<file path="config.mk">
export PLATFORM = ihp-sg13g2
export DESIGN_NAME = audio_stream_gain_mute_flat
export DESIGN_NICKNAME = d
export VERILOG_FILES = /design/src/rtl/audio_fx_pkg.sv /design/src/rtl/audio_stream_gain_mute_if.sv /design/src/rtl/audio_stream_gain_mute_lane.sv /design/src/rtl/audio_stream_gain_mute.sv /design/src/flat_wrapper.sv
export SDC_FILE = /design/constraint.sdc
export NUM_CORES = 2
export LEC_CHECK = 0
export ABC_AREA = 1
export BUFFER_PORTS_ARGS = -buffer_cell sg13g2_buf_2
export CAP_MARGIN = 10
export CORE_ASPECT_RATIO = 1.1
export CORE_MARGIN = 20
export CORE_UTILIZATION = 32
export DETAILED_ROUTE_END_ITERATION = 8
export HOLD_SLACK_MARGIN = 0.08
export SLEW_MARGIN = 20
export SYNTH_ARGS = -nofsm -noshare
export SYNTH_HDL_FRONTEND = slang
export SYNTH_SLANG_ARGS = --single-unit
</file>
<file path="constraint.sdc">
create_clock -name CLOCK_50 -period 9.4 [get_ports CLOCK_50]
set_input_delay 2.35 -clock CLOCK_50 [delete_from_list [all_inputs] [get_ports CLOCK_50]]
set_output_delay 2.35 -clock CLOCK_50 [all_outputs]
set_load 0.01 [all_outputs]
</file>
<file path="src/rtl/audio_fx_pkg.sv">
// Shared types and helpers for the audio gain/mute stage.
package audio_fx_pkg;

    typedef enum logic [1:0] {
        UNMUTED   = 2'd0,
        RAMP_DOWN = 2'd1,
        MUTED     = 2'd2,
        RAMP_UP   = 2'd3
    } ramp_state_t;

    localparam int GAIN_FRAC_W = 6;
    localparam int UNITY_GAIN  = 1 << GAIN_FRAC_W;

    // Clamp a sign-extended value into the signed range of a w-bit sample.
    function automatic logic signed [63:0] saturate(input logic signed [63:0] y, input int w);
        logic signed [63:0] hi;
        logic signed [63:0] lo;
        hi = (64'sd1 <<< (w - 1)) - 64'sd1;
        lo = -(64'sd1 <<< (w - 1));
        if (y > hi) return hi;
        if (y < lo) return lo;
        return y;
    endfunction

endpackage

</file>
<file path="src/rtl/audio_stream_gain_mute_if.sv">
// Per-lane valid/ready stream bundle between sources, this stage and sinks.
interface audio_stream_gain_mute_if #(
    parameter int DATA_W = 16,
    parameter int NUM_CH = 2
);
    logic [NUM_CH-1:0][DATA_W-1:0] in_data;
    logic [NUM_CH-1:0]             in_valid;
    logic [NUM_CH-1:0]             in_ready;
    logic [NUM_CH-1:0][DATA_W-1:0] out_data;
    logic [NUM_CH-1:0]             out_valid;
    logic [NUM_CH-1:0]             out_ready;

    modport master (
        output in_data, in_valid, out_ready,
        input  in_ready, out_data, out_valid
    );

    modport slave (
        input  in_data, in_valid, out_ready,
        output in_ready, out_data, out_valid
    );
endinterface

</file>
<file path="src/rtl/audio_stream_gain_mute_lane.sv">
// One audio lane: product stage, shift/saturate stage, sticky clip flag.
module audio_fx_lane
    import audio_fx_pkg::*;
#(
    parameter int DATA_W = 16,
    parameter int GAIN_W = 8,
    parameter int RAMP_W = 6
) (
    input  logic              clk_i,
    input  logic              rst_n_i,
    input  logic [DATA_W-1:0] in_data_i,
    input  logic              in_valid_i,
    output logic              in_ready_o,
    output logic [DATA_W-1:0] out_data_o,
    output logic              out_valid_o,
    input  logic              out_ready_i,
    input  logic [GAIN_W-1:0] gain_i,
    input  logic [RAMP_W:0]   level_i,
    input  logic              clip_clr_i,
    output logic              clip_o
);
    localparam int PW    = DATA_W + GAIN_W + RAMP_W + 2;
    localparam int SHIFT = GAIN_W - 2 + RAMP_W;

    logic                 s1_valid_q, s1_valid_d;
    logic signed [PW-1:0] s1_p_q, s1_p_d;
    logic                 s2_valid_q, s2_valid_d;
    logic [DATA_W-1:0]    s2_data_q, s2_data_d;
    logic                 clip_q, clip_d;

    logic                 adv2;
    logic                 accept;
    logic signed [PW-1:0] prod;
    logic signed [63:0]   y_full;
    logic signed [63:0]   y_sat;
    logic                 sat_hit;

    assign adv2       = s1_valid_q & (~s2_valid_q | out_ready_i);
    assign in_ready_o = ~s1_valid_q | adv2;
    assign accept     = in_valid_i & in_ready_o;

    assign prod = PW'($signed(in_data_i)) * PW'($signed({1'b0, gain_i}))
                * PW'($signed({1'b0, level_i}));

    // Arithmetic shift floors toward minus infinity, as intended for negatives.
    assign y_full  = 64'(s1_p_q >>> SHIFT);
    assign y_sat   = saturate(y_full, DATA_W);
    assign sat_hit = (y_sat != y_full);

    always_comb begin
        s1_valid_d = accept | (s1_valid_q & ~adv2);
        s1_p_d     = accept ? prod : s1_p_q;
        s2_valid_d = adv2 | (s2_valid_q & ~out_ready_i);
        s2_data_d  = adv2 ? y_sat[DATA_W-1:0] : s2_data_q;
        clip_d     = clip_clr_i ? 1'b0 : (clip_q | (adv2 & sat_hit));
    end

    always_ff @(posedge clk_i or negedge rst_n_i) begin
        if (!rst_n_i) begin
            s1_valid_q <= 1'b0;
            s1_p_q     <= '0;
            s2_valid_q <= 1'b0;
            s2_data_q  <= '0;
            clip_q     <= 1'b0;
        end else begin
            s1_valid_q <= s1_valid_d;
            s1_p_q     <= s1_p_d;
            s2_valid_q <= s2_valid_d;
            s2_data_q  <= s2_data_d;
            clip_q     <= clip_d;
        end
    end

    assign out_data_o  = s2_data_q;
    assign out_valid_o = s2_valid_q;
    assign clip_o      = clip_q;

endmodule

</file>
<file path="src/rtl/audio_stream_gain_mute.sv">
// N-lane gain/saturate stage with a shared soft-mute ramp driven by lane-0 traffic.
//   state     | meaning
//   UNMUTED   | level held at full scale
//   RAMP_DOWN | level steps down one per lane-0 accept
//   MUTED     | level held at zero
//   RAMP_UP   | level steps up one per lane-0 accept
module audio_stream_gain_mute
    import audio_fx_pkg::*;
#(
    parameter int DATA_W = 16,
    parameter int NUM_CH = 2,
    parameter int GAIN_W = 8,
    parameter int RAMP_W = 6
) (
    input  logic                     CLOCK_50,
    input  logic                     RESET_N,
    audio_stream_gain_mute_if.slave  st,
    input  logic [GAIN_W-1:0]        gain,
    input  logic                     mute,
    input  logic                     clip_clr,
    output logic [NUM_CH-1:0]        clip,
    output logic                     muted
);
    localparam logic [RAMP_W:0] LEVEL_MAX = (RAMP_W + 1)'(1 << RAMP_W);

    ramp_state_t       state_q, state_d;
    logic [RAMP_W:0]   level_q, level_d;
    logic [RAMP_W:0]   level_tgt;
    logic              acc0;

    logic [NUM_CH-1:0]             lane_in_ready;
    logic [NUM_CH-1:0]             lane_out_valid;
    logic [NUM_CH-1:0][DATA_W-1:0] lane_out_data;

    assign acc0      = st.in_valid[0] & lane_in_ready[0];
    assign level_tgt = mute ? '0 : LEVEL_MAX;

    // Ramp direction follows mute directly, so a reversal continues from the current level.
    always_comb begin
        state_d = state_q;
        level_d = level_q;
        case (state_q)
            UNMUTED: if (mute)  state_d = RAMP_DOWN;
            MUTED:   if (!mute) state_d = RAMP_UP;
            RAMP_DOWN, RAMP_UP: begin
                if (acc0) begin
                    if (mute && (level_q != '0))             level_d = level_q - 1'b1;
                    else if (!mute && (level_q != LEVEL_MAX)) level_d = level_q + 1'b1;
                end
                if (level_d == level_tgt) state_d = mute ? MUTED : UNMUTED;
                else                      state_d = mute ? RAMP_DOWN : RAMP_UP;
            end
            default: state_d = UNMUTED;
        endcase
    end

    always_ff @(posedge CLOCK_50 or negedge RESET_N) begin
        if (!RESET_N) begin
            state_q <= UNMUTED;
            level_q <= LEVEL_MAX;
        end else begin
            state_q <= state_d;
            level_q <= level_d;
        end
    end

    assign muted = (state_q == MUTED);

    for (genvar i = 0; i < NUM_CH; i++) begin : g_lane
        audio_fx_lane #(
            .DATA_W (DATA_W),
            .GAIN_W (GAIN_W),
            .RAMP_W (RAMP_W)
        ) u_lane (
            .clk_i       (CLOCK_50),
            .rst_n_i     (RESET_N),
            .in_data_i   (st.in_data[i]),
            .in_valid_i  (st.in_valid[i]),
            .in_ready_o  (lane_in_ready[i]),
            .out_data_o  (lane_out_data[i]),
            .out_valid_o (lane_out_valid[i]),
            .out_ready_i (st.out_ready[i]),
            .gain_i      (gain),
            .level_i     (level_q),
            .clip_clr_i  (clip_clr),
            .clip_o      (clip[i])
        );
    end

    assign st.in_ready  = lane_in_ready;
    assign st.out_valid = lane_out_valid;
    assign st.out_data  = lane_out_data;

endmodule

</file>
<file path="src/flat_wrapper.sv">
// flat-port wrapper written by rule: the top's interface ports become plain ports
module audio_stream_gain_mute_flat import audio_fx_pkg::*;
#(
    parameter int DATA_W = 16,
    parameter int NUM_CH = 2,
    parameter int GAIN_W = 8,
    parameter int RAMP_W = 6
)
  (CLOCK_50, RESET_N, gain, mute, clip_clr, clip, muted, st_in_data, st_in_valid, st_out_ready, st_in_ready, st_out_data, st_out_valid);
  audio_stream_gain_mute_if #(.DATA_W(DATA_W), .NUM_CH(NUM_CH)) st_i ();
  input  logic CLOCK_50;
  input  logic RESET_N;
  input  logic [GAIN_W-1:0] gain;
  input  logic mute;
  input  logic clip_clr;
  output logic [NUM_CH-1:0] clip;
  output logic muted;
  input wire logic [$bits(st_i.in_data)-1:0] st_in_data;
  input wire logic [$bits(st_i.in_valid)-1:0] st_in_valid;
  input wire logic [$bits(st_i.out_ready)-1:0] st_out_ready;
  output wire logic [$bits(st_i.in_ready)-1:0] st_in_ready;
  output wire logic [$bits(st_i.out_data)-1:0] st_out_data;
  output wire logic [$bits(st_i.out_valid)-1:0] st_out_valid;
  assign st_i.in_data = st_in_data;
  assign st_i.in_valid = st_in_valid;
  assign st_i.out_ready = st_out_ready;
  assign st_in_ready = st_i.in_ready;
  assign st_out_data = st_i.out_data;
  assign st_out_valid = st_i.out_valid;
  audio_stream_gain_mute #(.DATA_W(DATA_W), .NUM_CH(NUM_CH), .GAIN_W(GAIN_W), .RAMP_W(RAMP_W)) u_core (.CLOCK_50(CLOCK_50), .RESET_N(RESET_N), .st(st_i), .gain(gain), .mute(mute), .clip_clr(clip_clr), .clip(clip), .muted(muted));
endmodule
</file>
; ---- Word-level counts from Yosys, hierarchy flattened
; Index checks and enable logic that the tools add are counted.
[word_totals]
register_bits = 111
latchBits = 0
mem_bits_rw = 0
mem_bits_ro = 0
input_bits = 48
output_inout_bits = 39
n_memories = 0
[op_classes]
addsub = 2
n_mul = 4
n_div = 0
order_cmp = 4
n_eq_ne = 9
shifts = 0
mux = 27
n_bitwise = 28
reduce_logical = 7
[ops]
columns = cell, count
row1 = $mux W64, 8
row2 = $ne A64 B20 Y1, 2
row3 = $mul A25 B8 Y32, 2
row4 = $mul A16 B9 Y25, 2
row5 = $gt A20 B16 Y1 const B, 2
row6 = $lt A20 B16 Y1 const B, 2
row7 = $mux W7, 5
row8 = $and A1 B1 Y1, 10
row9 = $mux W2, 5
row10 = $or A1 B1 Y1, 10
row11 = $mux W1, 8
row12 = $not A1 Y1, 8
row13 = $add A7 B1 Y7 const B, 1
row14 = $eq A7 B7 Y1, 1
row15 = $ne A7 B7 Y1 const B, 1
row16 = $reduce_bool A7 Y1, 1
row17 = $sub A7 B1 Y7 const B, 1
row18 = $pmux W2 S3, 1
row19 = $eq A2 B2 Y1 const B, 2
row20 = $ne A2 B2 Y1 const B, 2
row21 = $eq A2 B1 Y1 const B, 1
row22 = $logic_and A1 B1 Y1, 2
row23 = $logic_not A2 Y1, 1
row24 = $reduce_and A2 Y1, 1
row25 = other kinds (2), 2

; ---- Logic depth before layout (Yosys ltp)
[logic_depth]
ltp_word = 10
mapped_depth = 67
ltp_nobuf = 64

; ---- By module
; Synthesis repeated with hierarchy kept, for this count alone.
[unflattened]
cells_unflattened = 5283
area_unflattened_um2 = 51764.0
[by_module_without_submodules]
columns = mod, n_inst, cells_each, area_per_inst_um2, seq_area_each_um2
row1 = audio_fx_lane at u_core.g_lane[0].u_lane, 1, 2580, 25281.3, 1861.6
row2 = audio_fx_lane at u_core.g_lane[1].u_lane, 1, 2593, 25152.8, 1861.6
row3 = audio_stream_gain_mute, 1, 110, 1329.9, 440.9

; ---- Worst setup path after synthesis
; Ideal clock, no wire load.
[synth_path]
path_type = input -> register
from = input gain[4]
to = register u_core.g_lane[1].u_lane.s1_p_q[28]
setup_time_ns = 0.126
arrival_ns = 6.476
required_ns = 9.274
setup_slack_ns = 2.798
cell_stages = 51
path_buffers = 5
path_cell_list = buf_8 > buf_8 > nand2_2 > xnor2_1 > xor2_1 > nand2_2 > nand2_1 > xnor2_1 > xnor2_1 > xnor2_1 > xor2_1 > nand2_2 > nand2_2 > o21ai_1 > nand2_2 > nand2_2 > nand2_2 > nand3_1 > (+15 left out) > nand2_2 > inv_4 > nand2_1 > xnor2_1 > xnor2_1 > nand2b_1 > nand2_1 > xor2_1 > xnor2_1 > xnor2_1 > xnor2_1 > or2_1 > buf_2 > nor2b_1 > o21ai_1 > nand2_1 > xnor2_1 > a21oi_1
[synth_via]
elab_chain_len = 2
[synth_lines]
columns = element, line_no
row1 = from (decl), flat_wrapper.sv:13  ; input logic [GAIN_W-1:0] gain;
row2 = $mul A16 B9 Y25, audio_stream_gain_mute_lane.sv:42  ; assign prod = PW'($signed(in_data_i)) * PW'($signed({1'b0, gain_i}))
row3 = $mul A25 B8 Y32, audio_stream_gain_mute_lane.sv:43  ; * PW'($signed({1'b0, level_i}));
row4 = to (signal assigned), audio_stream_gain_mute_lane.sv:67  ; s1_p_q <= s1_p_d;
row5 = to (decl), audio_stream_gain_mute_lane.sv:26  ; logic signed [PW-1:0] s1_p_q, s1_p_d;
; Every way passes these cells.
; A chain may end at the register's enable or synchronous reset.

; ---- Worst setup path in the final report
[layout_path]
from = input gain[3]
to = register u_core.g_lane[0].u_lane.s1_p_q[29]
[layout_via]
elab_chain_len = 2
[layout_lines]
columns = element, line_no
row1 = $mul A16 B9 Y25, audio_stream_gain_mute_lane.sv:42
row2 = $mul A25 B8 Y32, audio_stream_gain_mute_lane.sv:43
row3 = to (signal assigned), audio_stream_gain_mute_lane.sv:67
row4 = to (decl), audio_stream_gain_mute_lane.sv:26
; Every way passes these cells.

==> run summary <==
======================================================================================
Fraction of post-synthesis cell area in the top cell type by area               19.23%
Total negative slack for setup checks                                             0 ps
CP arrival                                                                     7700 ps
Residual DRC                                                                         0
CTS H-tree lvls                                                                      4
Cell count of the worst reg-to-reg path                                             49
Fillers                                                                          10587
Pins over their fanout limit                                                         1
Crit path capture type                                                        register
Min Clock Period, post-route                                                   7601 ps
CTS tree                                                                          done
Number of iterations in the first detailed-routing pass                              5
RSZ-0062 raised after global routing                                             false
Buffer depth of the longest clock path                                               2
Average wire per cell in the routed design                                    20.37 um
Status                                                                    finished, violations left
Synthesis Warnings                                                                   1
Upper clock frequency limit                                                 0.1316 GHz
Initial standard-cell utilization of the core                                   32.28%
Number of buffers added to fix hold violations after cts                             0
Violations in the final reports                                           max-fanout violations
Cell with the most instances on the worst path                                 nand2_1
Final-report hold violation count                                                    0
Clk pin slew, worst setup/hold paths                                             30 ps
Vias post-DR                                                                     28552
Mapped Avg Cell Area                                                       9.728 sq um
Area of the die                                                           183700 sq um
Half-perimeter wire length after placement                                    87.45 mm
Via count of the first global-routing pass                                       27175
Total number of placement rows                                                     107
#FFs+latches synth                                                                  85
Sink count of the clock tree                                                        85
Library cell contributing the largest single delay on the critical path        xnor2_1
Total count of max-transition violations in the final report                         0
Slew margin rel.                                                                82.17%
Buffer cell driving the clock tree root                                         buf_16
Crit path from                                                                 gain[3]
Share of cells above drive strength 1                                           5.005%
Required time reported for the critical path endpoint                          9500 ps
Post-Synthesis Cells                                                              4967
Initial antenna violation count                                                      0
Top_reg_cell synth                                                            dfrbpq_1
Chip Width                                                                    410.5 um
Global-route wire length before repair                                        162.5 mm
Largest clock skew in the final design                                        8.027 ps
Iteration-0 DRC Markers                                                           1265
Post-synthesis sequential area ratio                                            8.618%
Maximum number of pins on one net before global-route repair                        17
Synth top area cells                                                      nand2_1 19%, xnor2_1 15%, xor2_1 8.8%, dfrbpq_1 8.6%, nand3_1 8.2%
Ports placed on the boundary                                                        87
Inserted Diodes                                                                      0
Nets in the synthesized netlist                                                   5015
Leading post-synthesis cells by instance count                            1280 x nand2_1, 575 x inv_1, 493 x nor2_1, 487 x xnor2_1, 439 x nand3_1
Tap cell count                                                                       0
Number of post-CTS setup repair buffers                                              0
R2r startpoint                                                            u_core.level_q[3]$_DFFE_PN0P_
R2R Setup Slk                                                                  4890 ps
RD Place Congestion                                                             0.4845
Worst-Margin Slew                                                             447.1 ps
Die boundary height                                                           447.5 um
Count of nets left with antenna violations after detail routing                      0
Maximum fanout encountered on the critical timing path                               8
Max Cap Violations                                                                   0
Layout Nets                                                                       5034
Final global-route overflow total                                                    0
Final cell utilization of the core                                              32.54%
Launching element type of the critical path                                 input port
Area Overhead vs Synth                                                         0.7960%
Critical Path Sink                                                        u_core.g_lane[0].u_lane.s1_p_q[29]$_DFFE_PN0P_
Total of buffers placed on input and output ports                                   86
Start-to-end type of the worst setup path                                       in2reg
Worst min-delay path class                                                     reg2reg
Skew-Pair Late Insertion Delay                                                  220 ps
Leading cell type by number of instances after synthesis                       nand2_1
Resized Gates After CTS                                                              0
Overall global routing resource usage                                           7.012%
Post-Syn Area                                                              48320 sq um
Slowest Stage Delay on Critical Path                                            360 ps
Reg-to-reg endpoint                                                       u_core.g_lane[0].u_lane.s1_p_q[29]$_DFFE_PN0P_
Average vias per placed instance                                                 5.716
Post-synthesis cell type count                                                      32
Final cycle utilization of the critical path                                    80.86%
Final Routed Wirelength                                                       101.7 mm
Post-synthesis cell type with the largest combined area                        nand2_1
Core area                                                                 149700 sq um
Final count of negative-setup-slack endpoints                                        0
Number of buffers inserted during clock tree synthesis                              17
======================================================================================
-- cell type report --
type | count | area [sq um] | area share (%)
Inverter | 583 | 3195 | 6.561
Clock buffer | 17 | 771.1 | 1.583
Sequential cell | 85 | 4164 | 8.550
Clock inverter | 11 | 59.88 | 0.1229
Timing Repair Buffer | 222 | 1767 | 3.629
Multi-Input combinational cell | 4077 | 38740 | 79.55
-- logic make-up (layout without fill, tap and decap cells) --
kind of cell    count (synthesis)  count (layout)  share of synthesized area [%]
compound gates                542             542                          10.88
xor+xnor                      779             779                          23.40
buf+inv                       805             833                          11.19
flops                          85              85                          8.618
simple gates                 2756            2756                          45.90
-- layout by cell type, fill, tap and decap left out, drive strengths merged, types with 87 or more instances in the layout --
cell type  Yosys  routed
nand2b       167     167
xor2         292     292
o21ai        199     199
nor2b         87      87
buf          222     239
nand3        439     439
inv          583     594
nor2         509     509
xnor2        487     487
a21oi        241     241
nand2       1390    1390
-- critical path, delay by kind of cell --
kind,cells,cell delay [ps]
compound gates,3,270
xor+xnor,12,2090
buf+inv,10,1310
simple gates,23,1710
-- registers in the layout, summed over array words and instances, names as in the netlist --
signal,flops
u_core.g_lane.u_lane.out_valid_o,2
u_core.state_q,2
u_core.g_lane.u_lane.out_data_o,32
u_core.g_lane.u_lane.s1_valid_q,2
u_core.g_lane.u_lane.clip_o,2
u_core.g_lane.u_lane.s1_p_q,38
u_core.level_q,7
-- routing by layer --
metal   wire [um]  GRT usage [%]
Metal2      54800          17.79
Metal3      42390          10.79
Metal4       4550         0.1838
Metal5          9              0
-- through the flow --
step / cell area (sq um) / hold slack (ps) / cells / setup slack (ps)
after global placement: 47870 / 278.6 / 4967 / 1734
final: 48700 / 287.4 / 4995 / 1799
after floorplan: 48320 / 266.0 / 4967 / 2798
after detailed placement: 47870 / 282.1 / 4967 / 1586
after global routing: 48700 / 306.1 / 4995 / 1156
after CTS: 48700 / 290.7 / 4995 / 1826
-- worst min-delay path by stage --
| stage | start | endpoint | cells after the start |
|---|---|---|---|
| after detailed placement | u_core.g_lane[1].u_lane.clip_o$_DFF_PN0_ | u_core.g_lane[1].u_lane.clip_o$_DFF_PN0_ | 2 |
| after CTS | u_core.g_lane[1].u_lane.clip_o$_DFF_PN0_ | u_core.g_lane[1].u_lane.clip_o$_DFF_PN0_ | 2 |
| after global routing | u_core.g_lane[0].u_lane.s1_valid_q$_DFF_PN0_ | u_core.g_lane[0].u_lane.out_valid_o$_DFF_PN0_ | 1 |
| final | u_core.g_lane[1].u_lane.clip_o$_DFF_PN0_ | u_core.g_lane[1].u_lane.clip_o$_DFF_PN0_ | 2 |
| after global placement | u_core.g_lane[0].u_lane.s1_valid_q$_DFF_PN0_ | u_core.g_lane[0].u_lane.out_valid_o$_DFF_PN0_ | 1 |
| after floorplan | u_core.g_lane[0].u_lane.clip_o$_DFF_PN0_ | u_core.g_lane[0].u_lane.clip_o$_DFF_PN0_ | 2 |
Power is left out: the tool's default activity adds up to more than one toggle a clock period on the data nets, which glitch-free logic cannot reach.
